`src/rtl/lcd_saida_dados_if.sv`:
```
// lcd_saida_dados_if
//   Groups the processor OUT handshake and the HD44780 pin bundle of the
//   decimal LCD output port.
//   out_valid : one-cycle strobe from the UC, dado is valid
//   dado      : 32-bit two's-complement value to display
//   busy      : port is initialising, converting or writing; strobes ignored
//   LCD_DATA  : LCD data bus
//   LCD_RS    : 0 = command, 1 = character
//   LCD_RW    : always 0 (write-only)
//   LCD_EN    : LCD enable strobe
//   master = UC / board side, slave = lcd_saida_dados.
interface lcd_saida_dados_if;
  logic        out_valid;
  logic [31:0] dado;
  logic        busy;
  logic [7:0]  LCD_DATA;
  logic        LCD_RS;
  logic        LCD_RW;
  logic        LCD_EN;

  modport master (
    output out_valid, dado,
    input  busy, LCD_DATA, LCD_RS, LCD_RW, LCD_EN
  );

  modport slave (
    input  out_valid, dado,
    output busy, LCD_DATA, LCD_RS, LCD_RW, LCD_EN
  );
endinterface

```
`src/rtl/lcd_saida_dados.sv`:
```
// lcd_saida_dados
//   Output-side counterpart of the switch/enter input port. On an OUT strobe
//   the 32-bit signed value is converted to decimal and written as 16
//   characters on LCD line 1. Also performs the LCD power-up initialisation.
//   clock : system clock
//   reset : asynchronous, active-high; restarts the whole init sequence
//   bus   : lcd_saida_dados_if.slave (handshake + HD44780 pins)
//   T_PWRUP / T_EN / T_CMD / T_CLR : power-up wait, EN high time, post-byte
//   wait for ordinary bytes, post-byte wait after the clear command.
module lcd_saida_dados #(
  parameter int unsigned T_PWRUP = 1000000,
  parameter int unsigned T_EN    = 25,
  parameter int unsigned T_CMD   = 2500,
  parameter int unsigned T_CLR   = 100000
) (
  input logic             clock,
  input logic             reset,
  lcd_saida_dados_if.slave bus
);

  typedef enum logic [2:0] {
    PWRUP, INIT, IDLE, CONV, LINE, BYTE_SETUP, BYTE_EN, BYTE_WAIT
  } state_t;

  localparam logic [31:0] PwrupLast = 32'(T_PWRUP - 1);
  localparam logic [31:0] EnLast    = 32'(T_EN - 1);
  localparam logic [31:0] CmdLast   = 32'(T_CMD - 1);
  localparam logic [31:0] ClrLast   = 32'(T_CLR - 1);

  state_t      state_q, state_d;
  state_t      seq_q, seq_d;
  logic [31:0] cnt_q, cnt_d;
  logic [31:0] bin_q, bin_d;
  logic [39:0] bcd_q, bcd_d;
  logic        sign_q, sign_d;
  logic [4:0]  idx_q, idx_d;
  logic        rs_q, rs_d;
  logic        en_q, en_d;
  logic [7:0]  data_q, data_d;

  logic [31:0] waitLast;
  logic [8:0]  nextByte;
  logic        lastByte;
  logic [39:0] bcdAdj;

  // Command bytes of the init sequence: 8-bit 2-line, display on, entry
  // increment, clear.
  function automatic logic [7:0] initByte(input logic [4:0] idx);
    case (idx)
      5'd0:    return 8'h38;
      5'd1:    return 8'h0C;
      5'd2:    return 8'h06;
      5'd3:    return 8'h01;
      default: return 8'h00;
    endcase
  endfunction

  // Byte idx of the line sequence as {RS, DATA}: 0 is the set-DDRAM command,
  // 1 is the sign column, 2..11 the ten digits (leading zeros blanked except
  // the units digit), the rest trailing spaces.
  function automatic logic [8:0] lineByte(input logic [4:0] idx, input logic sign,
                                          input logic [39:0] bcd);
    logic [8:0] b;
    logic [3:0] dig;
    logic       lead;
    b    = {1'b1, 8'h20};
    lead = 1'b1;
    if (idx == 5'd0) begin
      b = {1'b0, 8'h80};
    end else if (idx == 5'd1) begin
      b = sign ? {1'b1, 8'h2D} : {1'b1, 8'h20};
    end else if (idx <= 5'd11) begin
      for (int k = 0; k < 10; k++) begin
        dig = bcd[39-4*k -: 4];
        if (dig != 4'd0) lead = 1'b0;
        if (k == int'(idx) - 2 && (!lead || k == 9)) b = {1'b1, 4'h3, dig};
      end
    end
    return b;
  endfunction

  // Add-3 correction of every BCD digit that is 5 or more before the shift.
  function automatic logic [39:0] addThree(input logic [39:0] b);
    logic [39:0] r;
    r = b;
    for (int k = 0; k < 10; k++) begin
      if (r[4*k +: 4] >= 4'd5) r[4*k +: 4] = r[4*k +: 4] + 4'd3;
    end
    return r;
  endfunction

  // State and datapath registers; reset aborts any byte in flight and
  // drops the LCD pins to their idle levels immediately.
  always_ff @(posedge clock or posedge reset) begin
    if (reset) begin
      state_q <= PWRUP;
      seq_q   <= INIT;
      cnt_q   <= '0;
      bin_q   <= '0;
      bcd_q   <= '0;
      sign_q  <= 1'b0;
      idx_q   <= '0;
      rs_q    <= 1'b0;
      en_q    <= 1'b0;
      data_q  <= 8'h00;
    end else begin
      state_q <= state_d;
      seq_q   <= seq_d;
      cnt_q   <= cnt_d;
      bin_q   <= bin_d;
      bcd_q   <= bcd_d;
      sign_q  <= sign_d;
      idx_q   <= idx_d;
      rs_q    <= rs_d;
      en_q    <= en_d;
      data_q  <= data_d;
    end
  end

  // Next-state logic. seq_q remembers which byte sequence (INIT or LINE) the
  // shared byte sub-sequence is serving. The next byte of a sequence is
  // loaded on the last BYTE_WAIT cycle, so consecutive bytes follow each
  // other with no idle cycle; the line's first command is loaded on the
  // last conversion cycle for the same reason.
  always_comb begin
    state_d  = state_q;
    seq_d    = seq_q;
    cnt_d    = cnt_q;
    bin_d    = bin_q;
    bcd_d    = bcd_q;
    sign_d   = sign_q;
    idx_d    = idx_q;
    rs_d     = rs_q;
    data_d   = data_q;
    waitLast = (!rs_q && data_q == 8'h01) ? ClrLast : CmdLast;
    nextByte = (seq_q == INIT) ? {1'b0, initByte(5'(idx_q + 5'd1))}
                               : lineByte(5'(idx_q + 5'd1), sign_q, bcd_q);
    lastByte = (seq_q == INIT) ? (idx_q == 5'd3) : (idx_q == 5'd16);
    bcdAdj   = addThree(bcd_q);

    case (state_q)
      PWRUP: begin
        if (cnt_q == PwrupLast) begin
          state_d = INIT;
          cnt_d   = '0;
        end else begin
          cnt_d = cnt_q + 32'd1;
        end
      end
      INIT: begin
        seq_d   = INIT;
        idx_d   = '0;
        rs_d    = 1'b0;
        data_d  = initByte(5'd0);
        cnt_d   = '0;
        state_d = BYTE_SETUP;
      end
      IDLE: begin
        if (bus.out_valid) begin
          sign_d  = bus.dado[31];
          bin_d   = bus.dado[31] ? (~bus.dado + 32'd1) : bus.dado;
          bcd_d   = '0;
          cnt_d   = '0;
          state_d = CONV;
        end
      end
      CONV: begin
        bcd_d = {bcdAdj[38:0], bin_q[31]};
        bin_d = {bin_q[30:0], 1'b0};
        if (cnt_q == 32'd31) begin
          seq_d   = LINE;
          idx_d   = '0;
          rs_d    = 1'b0;
          data_d  = 8'h80;
          cnt_d   = '0;
          state_d = BYTE_SETUP;
        end else begin
          cnt_d = cnt_q + 32'd1;
        end
      end
      BYTE_SETUP: begin
        cnt_d   = '0;
        state_d = BYTE_EN;
      end
      BYTE_EN: begin
        if (cnt_q == EnLast) begin
          cnt_d   = '0;
          state_d = BYTE_WAIT;
        end else begin
          cnt_d = cnt_q + 32'd1;
        end
      end
      BYTE_WAIT: begin
        if (cnt_q == waitLast) begin
          cnt_d = '0;
          if (lastByte) begin
            state_d = IDLE;
          end else begin
            idx_d          = 5'(idx_q + 5'd1);
            {rs_d, data_d} = nextByte;
            state_d        = BYTE_SETUP;
          end
        end else begin
          cnt_d = cnt_q + 32'd1;
        end
      end
      default: state_d = PWRUP;
    endcase
  end

  // EN is registered so it is glitch-free and cleared by reset at once.
  assign en_d = (state_d == BYTE_EN);

  assign bus.busy     = (state_q != IDLE);
  assign bus.LCD_DATA = data_q;
  assign bus.LCD_RS   = rs_q;
  assign bus.LCD_RW   = 1'b0;
  assign bus.LCD_EN   = en_q;

endmodule
```
`src/flat_wrapper.sv`:
```
// flat-port wrapper written by rule: the top's interface ports become plain ports
module lcd_saida_dados_flat 
#(
  parameter int unsigned T_PWRUP = 1000000,
  parameter int unsigned T_EN    = 25,
  parameter int unsigned T_CMD   = 2500,
  parameter int unsigned T_CLR   = 100000
)
  (clock, reset, bus_out_valid, bus_dado, bus_busy, bus_LCD_DATA, bus_LCD_RS, bus_LCD_RW, bus_LCD_EN);
  lcd_saida_dados_if bus_i ();
  input logic clock;
  input logic reset;
  input wire logic [$bits(bus_i.out_valid)-1:0] bus_out_valid;
  input wire logic [$bits(bus_i.dado)-1:0] bus_dado;
  output wire logic [$bits(bus_i.busy)-1:0] bus_busy;
  output wire logic [$bits(bus_i.LCD_DATA)-1:0] bus_LCD_DATA;
  output wire logic [$bits(bus_i.LCD_RS)-1:0] bus_LCD_RS;
  output wire logic [$bits(bus_i.LCD_RW)-1:0] bus_LCD_RW;
  output wire logic [$bits(bus_i.LCD_EN)-1:0] bus_LCD_EN;
  assign bus_i.out_valid = bus_out_valid;
  assign bus_i.dado = bus_dado;
  assign bus_busy = bus_i.busy;
  assign bus_LCD_DATA = bus_i.LCD_DATA;
  assign bus_LCD_RS = bus_i.LCD_RS;
  assign bus_LCD_RW = bus_i.LCD_RW;
  assign bus_LCD_EN = bus_i.LCD_EN;
  lcd_saida_dados #(.T_PWRUP(T_PWRUP), .T_EN(T_EN), .T_CMD(T_CMD), .T_CLR(T_CLR)) u_core (.clock(clock), .reset(reset), .bus(bus_i));
endmodule
```
`config.mk`:
```
export PLATFORM = ihp-sg13g2
export DESIGN_NAME = lcd_saida_dados_flat
export DESIGN_NICKNAME = d
export VERILOG_FILES = /design/src/rtl/lcd_saida_dados_if.sv /design/src/rtl/lcd_saida_dados.sv /design/src/flat_wrapper.sv
export SDC_FILE = /design/constraint.sdc
export NUM_CORES = 1
export LEC_CHECK = 0
export BUFFER_PORTS_ARGS = -buffer_cell sg13g2_buf_2
export CAP_MARGIN = 0
export CORE_MARGIN = 18
export CORE_UTILIZATION = 30
export CTS_CLUSTER_DIAMETER = 80
export DETAILED_ROUTE_END_ITERATION = 8
export GPL_TIMING_DRIVEN = 0
export SLEW_MARGIN = 25
export SYNTH_ARGS = -nofsm -noshare
export SYNTH_HDL_FRONTEND = slang
export SYNTH_SLANG_ARGS = --single-unit
```
`constraint.sdc`:
```
create_clock -name clock -period 7.2 [get_ports clock]
set_input_delay 0.36 -clock clock [delete_from_list [all_inputs] [get_ports clock]]
set_output_delay 0.36 -clock clock [all_outputs]
set_load 0.02 [all_outputs]
```
==> impl_metrics.tcl, run 1 <==
set metrics [dict create \
    end_kind "register" \
    r2r-end "u_core.bcd_q[12]$_DFFE_PP0P_" \
    num_rows 57 \
    syn-instance-count 979 \
    yosys.cell_types.count 41 \
    peakVddDrop_mv 2.504 \
    synth_comb_area_leader "simple AND/OR/NAND/NOR gates" \
    final_nets 1175 \
    ant_nets 0 \
    dr_wl_metal3_um 14290 \
    required_ns 7.45 \
    run_status "finished, violations left" \
    drv_fanout 1 \
    cts_sinks 124 \
    crit_end "u_core.bcd_q[12]$_DFFE_PP0P_" \
    worstHoldPathType "in -> reg" \
    arrival_ns 2.42 \
    holdBufCountCts 0 \
    failed_checks "max-fanout violations" \
    grt_start_max_net_pins 17 \
    netlist_area_um2 14170 \
    core_area_um2 46750 \
    top_layer "Metal5" \
    wl_per_cell_um 26.29 \
    power_leakage_nw 1979 \
    finalSetupViolCount 0 \
    period_needed_ns 2.174 \
    synthXorXnorAreaFrac 0.05635 \
    power.share.clock 0.495 \
    synth_mux_area_frac 0.01575 \
    slew_violations 0 \
    grt_pass1_wl_um 47920 \
    worstHoldStart "bus_dado[28]" \
    fillerInstances 3010 \
    cts_max_path_buffers 3 \
    synthTopCellsByArea "dfrbpq_1 (43%), o21ai_1 (7.4%), a22oi_1 (5.4%)" \
    hold_violations 0 \
    portBuffers 43 \
    rr_startpoint "u_core.state_q[1]$_DFF_PP0_" \
    p_sw_w 0.0002894 \
    synth_top_area_frac 0.4288 \
    synth-seq-cells 124 \
    yosysTopAreaCell "dfrbpq_1" \
    dp_hpwl_um 22760 \
    reg2reg_depth 14 \
    num_vias 7426 \
    initialDrtViolationCount 497 \
    area.growth.synth_to_final_pct 16.95 \
    antenna_found_initial 0 \
    drc 0 \
    n_tap_cell 0 \
    combPwrFrac 0.020 \
    worstSkewPairLatency_ns 0.37 \
    pin_count 47 \
    path_class "reg -> reg" \
    rsz0062_at_grt "no" \
    finalSetupTns_ns 0 \
    die_w_um 253.3 \
    h-tree-depth 5 \
    cp-startpoint "u_core.state_q[1]$_DFF_PP0_" \
    cts_resized 0 \
    drt-total-wl_um 30030 \
    routabilityCongestion 0.5176 \
    cts_made_buffers 49 \
    grt-ovfl-total 0 \
    die_area_um2 64180 \
    cts_setup_buffers 0 \
    clk_pin_slew_worst_paths_ns 0.02 \
    clock_skew_ns 0.005542 \
    synth-seq-area-share 0.4288 \
    wl_metal2_um 14670 \
    tightest_slew_ns 0.3787 \
    synthSimpleGateAreaFrac 0.2418 \
    grt_use_total 0.06202 \
    root_buffer "buf_8" \
    p_seq_frac 0.485 \
    synth_ff_type "dfrbpq_1" \
    synth_compound_area_frac 0.1719 \
    slew_headroom 0.8490 \
    max_cap_viol_count 0 \
    diodes 0 \
    synth_area_per_cell_um2 14.47 \
    start_util 0.3031 \
    grt_pass1_vias 7455 \
    ff2ff_setup_slack_ns 5.03 \
    internal_power_w 0.001579 \
    switching_share 0.1547 \
    clock.fmax_mhz 459.9 \
    cts_tree "done" \
    p_per_area_nw_per_um2 112.9 \
    dr.pass1.iters 5 \
    viasPerCell 6.503 \
    critPathLaunchType "register" \
    synth-warning-count 1 \
    crit_fanout 8 \
    die_h_um 253.3 \
    dr_wl_metal4_um 1032 \
    layout-drive-gt1-share 0.1051 \
    timing.final.crit_share 0.3020 \
    finalPower_w 0.001871 \
]
[critical path, stage by stage, from the launching register on]
cell,delay [ns]
dfrbpq_1,0.16
buf_2,0.08
buf_1,0.17
inv_1,0.07
buf_1,0.19
nor2_1,0.11
and2_1,0.10
buf_1,0.12
nor2_1,0.15
buf_1,0.13
buf_1,0.19
buf_1,0.16
buf_1,0.24
a22oi_1,0.14
inv_1,0.05
[layout make-up]
type	count	area (um2)	share of cell area
Multi-Input combinational cell	699	6886	0.4155
Sequential cell	124	6075	0.3665
Clock buffer	49	1504	0.09076
Buffer	101	903.6	0.05452
Timing Repair Buffer	109	869.1	0.05244
Inverter	54	299.4	0.01806
Clock inverter	4	21.77	0.001314
Tie cell	2	14.52	0.0008759
[placed cells by master (no fill, tap or decap), types with 39 or more instances in the layout]
| cell type | instances |
|---|---|
| nand2_1 | 102 |
| nor2_1 | 86 |
| o21ai_1 | 115 |
| a21oi_1 | 40 |
| a22oi_1 | 70 |
| nand3_1 | 40 |
| buf_1 | 153 |
| buf_8 | 39 |
| dfrbpq_1 | 124 |
| buf_2 | 46 |
| inv_1 | 57 |
[routing by layer]
layer	vias up	GRT usage
Metal4	4	0
Metal5	-	0
Metal1	3826	-
Metal2	3391	0.1472
Metal3	205	0.1051
[Yosys cell counts (5+ instances only)]
master    number
or3_1          5
xor2_1        23
or4_1          6
buf_1         87
or2_1         20
nor4_1        17
nand4_1       23
nand3_1       40
nor2_1        86
nor2b_1       13
a21oi_1       40
and3_1         6
a22oi_1       70
nand2_1      102
and2_1        10
buf_8          6
inv_1         53
nand2b_1       8
a221oi_1       8
a21o_1        11
nor3_1        37
o21ai_1      115
xnor2_1       32
mux2_1         8
dfrbpq_1     124
[through the flow]
stage | worst slack (ns) | std cells | hold WS, ns | instance area [um2] | utilization
finish | 5.026 | 1142 | 0.2225 | 16570 | 0.3545
global placement | 3.557 | 1023 | 0.2815 | 14570 | 0.3116
floorplan | 4.510 | 980 | 0.2684 | 14180 | -
detailed placement | 5.046 | 1089 | 0.2883 | 15050 | 0.3219
CTS | 5.055 | 1142 | 0.2010 | 16570 | 0.3545
global route | 4.841 | 1142 | 0.2031 | 16570 | 0.3545
[flip-flops by register name, indices dropped and copies added, names as in the netlist]
name,flops
u_core.cnt_q,32
u_core.bin_q,32
u_core.state_q,3
u_core.bus.LCD_DATA,7
u_core.idx_q,5
u_core.seq_q,2
u_core.bcd_q,40
u_core.bus.LCD_EN,1
u_core.bus.LCD_RS,1
u_core.sign_q,1
[worst min path at each step]
stage | endpoint | slack (ns) | depth (start not counted)
after floorplan | u_core.bin_q[31]$_DFFE_PP0P_ | 0.27 | 2
after detailed placement | u_core.seq_q[0]$_DFFE_PP1P_ | 0.29 | 2
final | u_core.bin_q[28]$_DFFE_PP0P_ | 0.22 | 3
after global routing | u_core.bin_q[10]$_DFFE_PP0P_ | 0.20 | 3
after global placement | u_core.bin_q[31]$_DFFE_PP0P_ | 0.28 | 2
after CTS | u_core.bin_q[10]$_DFFE_PP0P_ | 0.20 | 3
[power by group through the flow]
| stage | combinational (W) | sequential, W | clock (W) |
|---|---|---|---|
| final | 0.0000368 | 0.000907 | 0.000927 |
| after global routing | 0.0000407 | 0.000907 | 0.000972 |
| after CTS | 0.0000369 | 0.000907 | 0.000933 |
| after detailed placement | 0.0000369 | 0.000914 | 0 |
| after global placement | 0.0000327 | 0.000921 | 0 |
| after floorplan | 0.0000187 | 0.000918 | 0 |
[cell families after synthesis]
kind of cell           count (synthesis)
flip-flops                           124
XOR/XNOR                              55
buffers and inverters                155
multiplexers                          11
other                                  1
AO/OA/AOI/OAI                        245
AND/OR/NAND/NOR                      388
(Power assumes the default switching activity.)
==> run 2: changes to the inputs <==
- ABC_AREA: default -> 1
- clock period: 7.2 -> 1.9 ns (I/O delays scaled with it)
==> run 2 against run 1 <==
Against the previous run: via count grew 17%; global-route usage grew 1.2 points; cell area grew 11%; critical endpoint is now u_core.bus.LCD_DATA[3]$_DFFE_PP0P_; sequential power grew to 3.8 times the previous value; synthesized cell count grew 3.6%; final cell count grew 24%; worst setup slack lost 5.2 ns; area after synthesis shrank 4.3%; the flow finishes with violations (max-fanout violations, negative setup slack); register-to-register slack lost 5.2 ns; critical path depth grew 3.
==> impl_metrics.tcl, run 2 <==
set metrics [dict create \
    run_status "finished, violations left" \
    failed_checks "max-fanout violations, negative setup slack" \
    clock.fmax_mhz 484.3 \
    dr_wl_metal3_um 13550 \
    wl_per_cell_um 24.18 \
    grt_pass1_vias 8299 \
    diodes 0 \
    path_class "reg -> reg" \
    drc 0 \
    area.growth.synth_to_final_pct 35.96 \
    synth_compound_area_frac 0.1714 \
    required_ns 2.13 \
    synth_ff_type "dfrbpq_1" \
    crit_chain "nor2_2 -> buf_2 -> nand2_2 -> nor3_2 -> buf_1 -> nand4_1 -> buf_2 -> nor3_2 -> inv_1 -> nor3_2 -> nand2_2 -> nor3_2 -> nand2_2 -> o21ai_1 -> nor2_1 -> o21ai_1 -> a22oi_1" \
    synth_top_area_frac 0.4480 \
    portBuffers 43 \
    drv_fanout 1 \
    synth-seq-cells 124 \
    clk_pin_slew_worst_paths_ns 0.03 \
    clock_skew_ns 0.006412 \
    die_h_um 248.6 \
    pin_count 47 \
    synth-warning-count 1 \
    die_area_um2 61810 \
    worstHoldPathType "in -> reg" \
    rsz0062_at_grt "yes" \
    slew_headroom 0.8782 \
    slew_violations 0 \
    layout-drive-gt1-share 0.1586 \
    num_vias 8671 \
    fillerInstances 2793 \
    peakVddDrop_mv 5.976 \
    synth_comb_area_leader "simple AND/OR/NAND/NOR gates" \
    fin_ws_ns -0.1649 \
    dp_hpwl_um 22090 \
    end_kind "register" \
    largestRegisters "u_core.bcd_q (40), u_core.bin_q (32), u_core.cnt_q (32)" \
    h-tree-depth 5 \
    dr.pass1.iters 4 \
    cts_made_buffers 49 \
    utilization 0.4106 \
    synthXorXnorAreaFrac 0.03533 \
    arrival_ns 2.30 \
    synth-seq-area-share 0.4480 \
    finalSetupViolCount 8 \
    grt-ovfl-total 0 \
    syn-instance-count 1014 \
    synthTopCellsByArea "dfrbpq_1 (45%), o21ai_1 (9.1%), nand2_1 (8.1%)" \
    critPathLaunchType "register" \
    yosysMostFrequentCell "inv_1" \
    worst_path_max_delay_cell "dfrbpq_2" \
    cts_sinks 124 \
    root_buffer "buf_8" \
    die_w_um 248.6 \
    initialDrtViolationCount 514 \
    synth_mux_area_frac 0 \
    start_util 0.3020 \
    core_area_um2 44910 \
    finalPower_w 0.007211 \
    final_common_cell "buf_1" \
    routabilityCongestion 0.4730 \
    period_needed_ns 2.065 \
    grt_pass1_wl_um 53790 \
    num_rows 56 \
    worstSkewPairLatency_ns 0.37 \
    largest_reg_flops 40 \
    viasPerCell 6.111 \
    mostFrequentLayoutCells "buf_1 (303), inv_1 (153), o21ai_1 (136)" \
    power_leakage_nw 1769 \
    timing.final.crit_share 1.087 \
    min_path_cells 4 \
    yosys.cell_types.count 28 \
    antenna_found_initial 0 \
    cp_slowest_stage_delay_ns 0.19 \
    yosysTopAreaCell "dfrbpq_1" \
    tightest_slew_ns 0.3054 \
    drt-total-wl_um 34320 \
    cts_max_path_buffers 3 \
    n_tap_cell 0 \
    cts_tree "done" \
    top_register "u_core.bcd_q" \
    wl_metal2_um 17560 \
    synth_area_per_cell_um2 13.37 \
    ys_top_cells_by_count "inv_1 (162), nand2_1 (151), o21ai_1 (136)" \
    max_cap_viol_count 0 \
    hold_violations 0 \
    p_per_area_nw_per_um2 391.1 \
    reg2reg_depth 17 \
    synthSimpleGateAreaFrac 0.2513 \
    netlist_area_um2 13560 \
    ant_nets 0 \
    final_nets 1452 \
    crit_fanout 3 \
    grt_use_total 0.07380 \
    grt_start_max_net_pins 17 \
    cp_common_cell "nor3_2" \
    dr_wl_metal4_um 3159 \
]
==> run 2: repair_timing <==
item	CTS	global route
gates resized for setup	51	64
hold buffers	28	0
gates cloned	0	0
setup buffers	229	80
endpoints found under the setup margin	25	106
pin swaps	33	60
hold endpoints to repair	27	0
==> run 2: path summary, 6_finish.rpt <==
check,from,end,slack (ns)
max,u_core.bcd_q[38]$_DFFE_PP0P_,u_core.bus.LCD_DATA[3]$_DFFE_PP0P_,-0.16
max reg2reg,u_core.bcd_q[38]$_DFFE_PP0P_,u_core.bus.LCD_DATA[3]$_DFFE_PP0P_,-0.16
max in group asynchronous,reset,u_core.idx_q[4]$_DFFE_PP0P_,0.94
min in group asynchronous,reset,u_core.bcd_q[3]$_DFFE_PP0P_,0.12
min reg2reg,u_core.bcd_q[26]$_DFFE_PP0P_,u_core.bcd_q[26]$_DFFE_PP0P_,0.29
min,bus_dado[4],u_core.bin_q[4]$_DFFE_PP0P_,0.02
==> run 2: logic make-up (layout without fill, tap and decap cells) <==
logic type / count (synthesis) / count (layout)
compound gates: 240 / 240
other cells: 1 / 2
simple gates: 413 / 413
flops: 124 / 124
buf+inv: 203 / 607
xor+xnor: 33 / 33
==> run 2: power by group <==
group / internal (W) / switching [W]
logic: 0.000109 / 0.000121
registers: 0.00343 / 0.0000170
clock network: 0.00250 / 0.00103
total: 0.00604 / 0.00117
==> run 2: layout make-up <==
type | count | area, um2 | area share
buffer | 33 | 326.6 | 0.01771
clock buffer | 49 | 1504 | 0.08158
clock inverter | 4 | 21.77 | 0.001181
inverter | 163 | 912.6 | 0.04950
multi-input combinational | 686 | 6526 | 0.3540
sequential | 124 | 6118 | 0.3318
tie | 2 | 14.52 | 0.0007872
timing repair buffer | 358 | 3014 | 0.1635
==> run 2: per-stage QoR <==
step	hold WS [ns]	setup TNS (ns)	cells	instance area, um2	setup slack, ns
after global placement	0.2791	-8.582	1058	13960	-0.4053
after CTS	0.002233	-0.1539	1409	18110	-0.02475
after detailed placement	0.2836	-7.554	1102	14280	-0.4027
after floorplan	0.2053	0	1015	13570	0.04859
after global routing	0.004640	-3.214	1419	18440	-0.2640
final	0.02434	-0.5024	1419	18440	-0.1649
==> run 2: critical path: cells and delay by family (launching register included) <==
kind,cells,cell delay (ns)
AND/OR/NAND/NOR,10,0.95
buffers and inverters,4,0.36
flip-flops,1,0.19
AO/OA/AOI/OAI,3,0.44
==> run 2: routing by layer <==
metal | track usage | share of wire | vias up
Metal1 | - | - | 4275
Metal2 | 0.1904 | 0.51 | 3937
Metal3 | 0.1053 | 0.39 | 456
Metal4 | 0.009882 | 0.092 | 3
Metal5 | 0 | 0.0013 | -
==> run 3: changes to the inputs <==
- RECOVER_POWER: default -> 50
==> run 3 against run 2 <==
Against the previous run: the run still ends with max-fanout violations, negative setup slack unresolved; sequential share of layout area about the same; via count decreased by 0.21%; utilization about the same; power about the same; critical path type unchanged.
==> impl_metrics.tcl, run 3 (synthesis results as in run 2) <==
set metrics [dict create \
    run_status "finished, violations left" \
    failed_checks "max-fanout violations, negative setup slack" \
    clk_pin_slew_worst_paths_ns 0.03 \
    hold_violations 0 \
    finalSetupTns_ns -0.5630 \
    largestRegisters "u_core.bcd_q (40), u_core.bin_q (32), u_core.cnt_q (32)" \
    h-tree-depth 5 \
    cts_tree "done" \
    die_area_um2 61810 \
    reg2reg_depth 18 \
    rsz0062_at_grt "yes" \
    dr.pass1.iters 4 \
    cp_slowest_stage_delay_ns 0.19 \
    root_buffer "buf_8" \
    grt_pass1_wl_um 53790 \
    clock.fmax_mhz 486.0 \
    fin_ws_ns -0.1578 \
    antenna_found_initial 0 \
    tightest_slew_ns 0.3081 \
    grt-ovfl-total 0 \
    pin_count 47 \
    drc 0 \
    grt_use_total 0.07380 \
    cts_max_path_buffers 3 \
    slew_violations 0 \
    portBuffers 43 \
    finalSetupViolCount 8 \
    timing.final.crit_share 1.083 \
    worstHoldPathType "in -> reg" \
    hold_slack_ns 0.02807 \
    diodes 0 \
    min_path_cells 4 \
    peakVddDrop_mv 5.977 \
    drt-total-wl_um 34320 \
    largest_reg_flops 40 \
    die_h_um 248.6 \
    final_common_cell "buf_1" \
    ant_nets 0 \
    num_vias 8653 \
    end_kind "register" \
    cp.depth 18 \
    period_needed_ns 2.058 \
    p_per_area_nw_per_um2 391.5 \
    worst_path_max_delay_cell "dfrbpq_2" \
    final_nets 1452 \
    critPathLaunchType "register" \
    fillerInstances 2793 \
    slew_headroom 0.8771 \
    cts_sinks 124 \
    dp_slack_ns -0.4027 \
    arrival_ns 2.30 \
    clock_skew_ns 0.006785 \
    crit_buf_inv 4 \
    drv_fanout 1 \
    path_class "reg -> reg" \
    initialDrtViolationCount 563 \
    worstSkewPairLatency_ns 0.37 \
    crit_family "simple AND/OR/NAND/NOR gates" \
    start_util 0.3020 \
    cts_made_buffers 49 \
    grt_pass1_vias 8299 \
    power_leakage_nw 1770 \
    mostFrequentLayoutCells "buf_1 (312), inv_1 (154), o21ai_1 (136)" \
    layout-drive-gt1-share 0.1515 \
    max_cap_viol_count 0 \
    viasPerCell 6.098 \
    num_rows 56 \
    crit_chain "nor2_2 -> buf_2 -> nand2_2 -> nor3_2 -> buf_1 -> nand4_1 -> buf_2 -> nor3_2 -> inv_1 -> nor3_2 -> nand2_2 -> nor3_2 -> nand2_2 -> o21ai_1 -> nand2b_1 -> nand4_1 -> nand3_1 -> o21ai_1" \
    wl_per_cell_um 24.19 \
    n_tap_cell 0 \
    area.growth.synth_to_final_pct 35.83 \
    grt_start_max_net_pins 17 \
    die_w_um 248.6 \
    dp_hpwl_um 22090 \
    crit_fanout 3 \
    top_register "u_core.bcd_q" \
    cp_common_cell "nor3_2" \
    routabilityCongestion 0.4730 \
    core_area_um2 44910 \
    required_ns 2.15 \
]
run 3: cell types whose count changed in the layout (fill, tap and decap cells not counted):
cell | before | now
buf_2 | 50 | 41
buf_1 | 303 | 312
inv_2 | 14 | 13
inv_1 | 153 | 154
run 3: repair_timing:
item,4_1_cts,5_1_grt
endpoints found under the setup margin,25,106
pin swaps,33,60
hold buffers,28,0
resized for setup,51,64
endpoints found under the hold margin,27,0
setup buffers,229,80
run 3: worst reg2reg max path, delay by kind of cell (launching register included):
| family | cells | stage delay [ns] |
|---|---|---|
| buf+inv | 4 | 0.36 |
| simple gates | 12 | 1.20 |
| compound gates | 2 | 0.19 |
| flops | 1 | 0.19 |
run 3: where the power goes:
part | internal, W | switching, W
Clock | 0.00250 | 0.00103
Combinational | 0.000109 | 0.000122
Sequential | 0.00343 | 0.0000171
Total | 0.00604 | 0.00117
run 3: area by class of cell:
type / instances / area, um2 / area share
multi-input cells: 686 / 6526 / 0.3543
tie cells: 2 / 14.52 / 0.0007880
flip-flops and latches: 124 / 6118 / 0.3322
clock inverters: 4 / 21.77 / 0.001182
repair buffers: 358 / 2997 / 0.1627
clock buffers: 49 / 1504 / 0.08166
plain buffers: 33 / 326.6 / 0.01773
inverters: 163 / 910.8 / 0.04945
run 3: worst paths after layout:
| path | from | endpoint | slack (ns) |
|---|---|---|---|
| min in group asynchronous | reset | u_core.bcd_q[3]$_DFFE_PP0P_ | 0.18 |
| hold reg to reg | u_core.bcd_q[26]$_DFFE_PP0P_ | u_core.bcd_q[26]$_DFFE_PP0P_ | 0.29 |
| setup / recovery | u_core.bcd_q[38]$_DFFE_PP0P_ | u_core.bus.LCD_DATA[2]$_DFFE_PP0P_ | -0.16 |
| max in group asynchronous | reset | u_core.idx_q[4]$_DFFE_PP0P_ | 0.87 |
| setup reg to reg | u_core.bcd_q[38]$_DFFE_PP0P_ | u_core.bus.LCD_DATA[2]$_DFFE_PP0P_ | -0.16 |
| hold / removal | bus_dado[4] | u_core.bin_q[4]$_DFFE_PP0P_ | 0.03 |
run 3: metrics by stage:
| stage | instance area, um2 | util | power [W] | std cells |
|---|---|---|---|---|
| floorplan | 13570 | - | 0.003577 | 1015 |
| global placement | 13960 | 0.3108 | 0.003642 | 1058 |
| detailed placement | 14280 | 0.3180 | 0.003652 | 1102 |
| CTS | 18110 | 0.4033 | 0.007211 | 1409 |
| global route | 18420 | 0.4101 | 0.007400 | 1419 |
| finish | 18420 | 0.4101 | 0.007212 | 1419 |
run 3: layer usage:
metal / share of wire / wire length, um / vias up / GRT usage
Metal1: - / - / 4276 / -
Metal2: 0.52 / 17770 / 3938 / 0.1904
Metal3: 0.40 / 13560 / 436 / 0.1053
Metal4: 0.086 / 2950 / 3 / 0.009882
Metal5: 0.0013 / 43 / - / 0
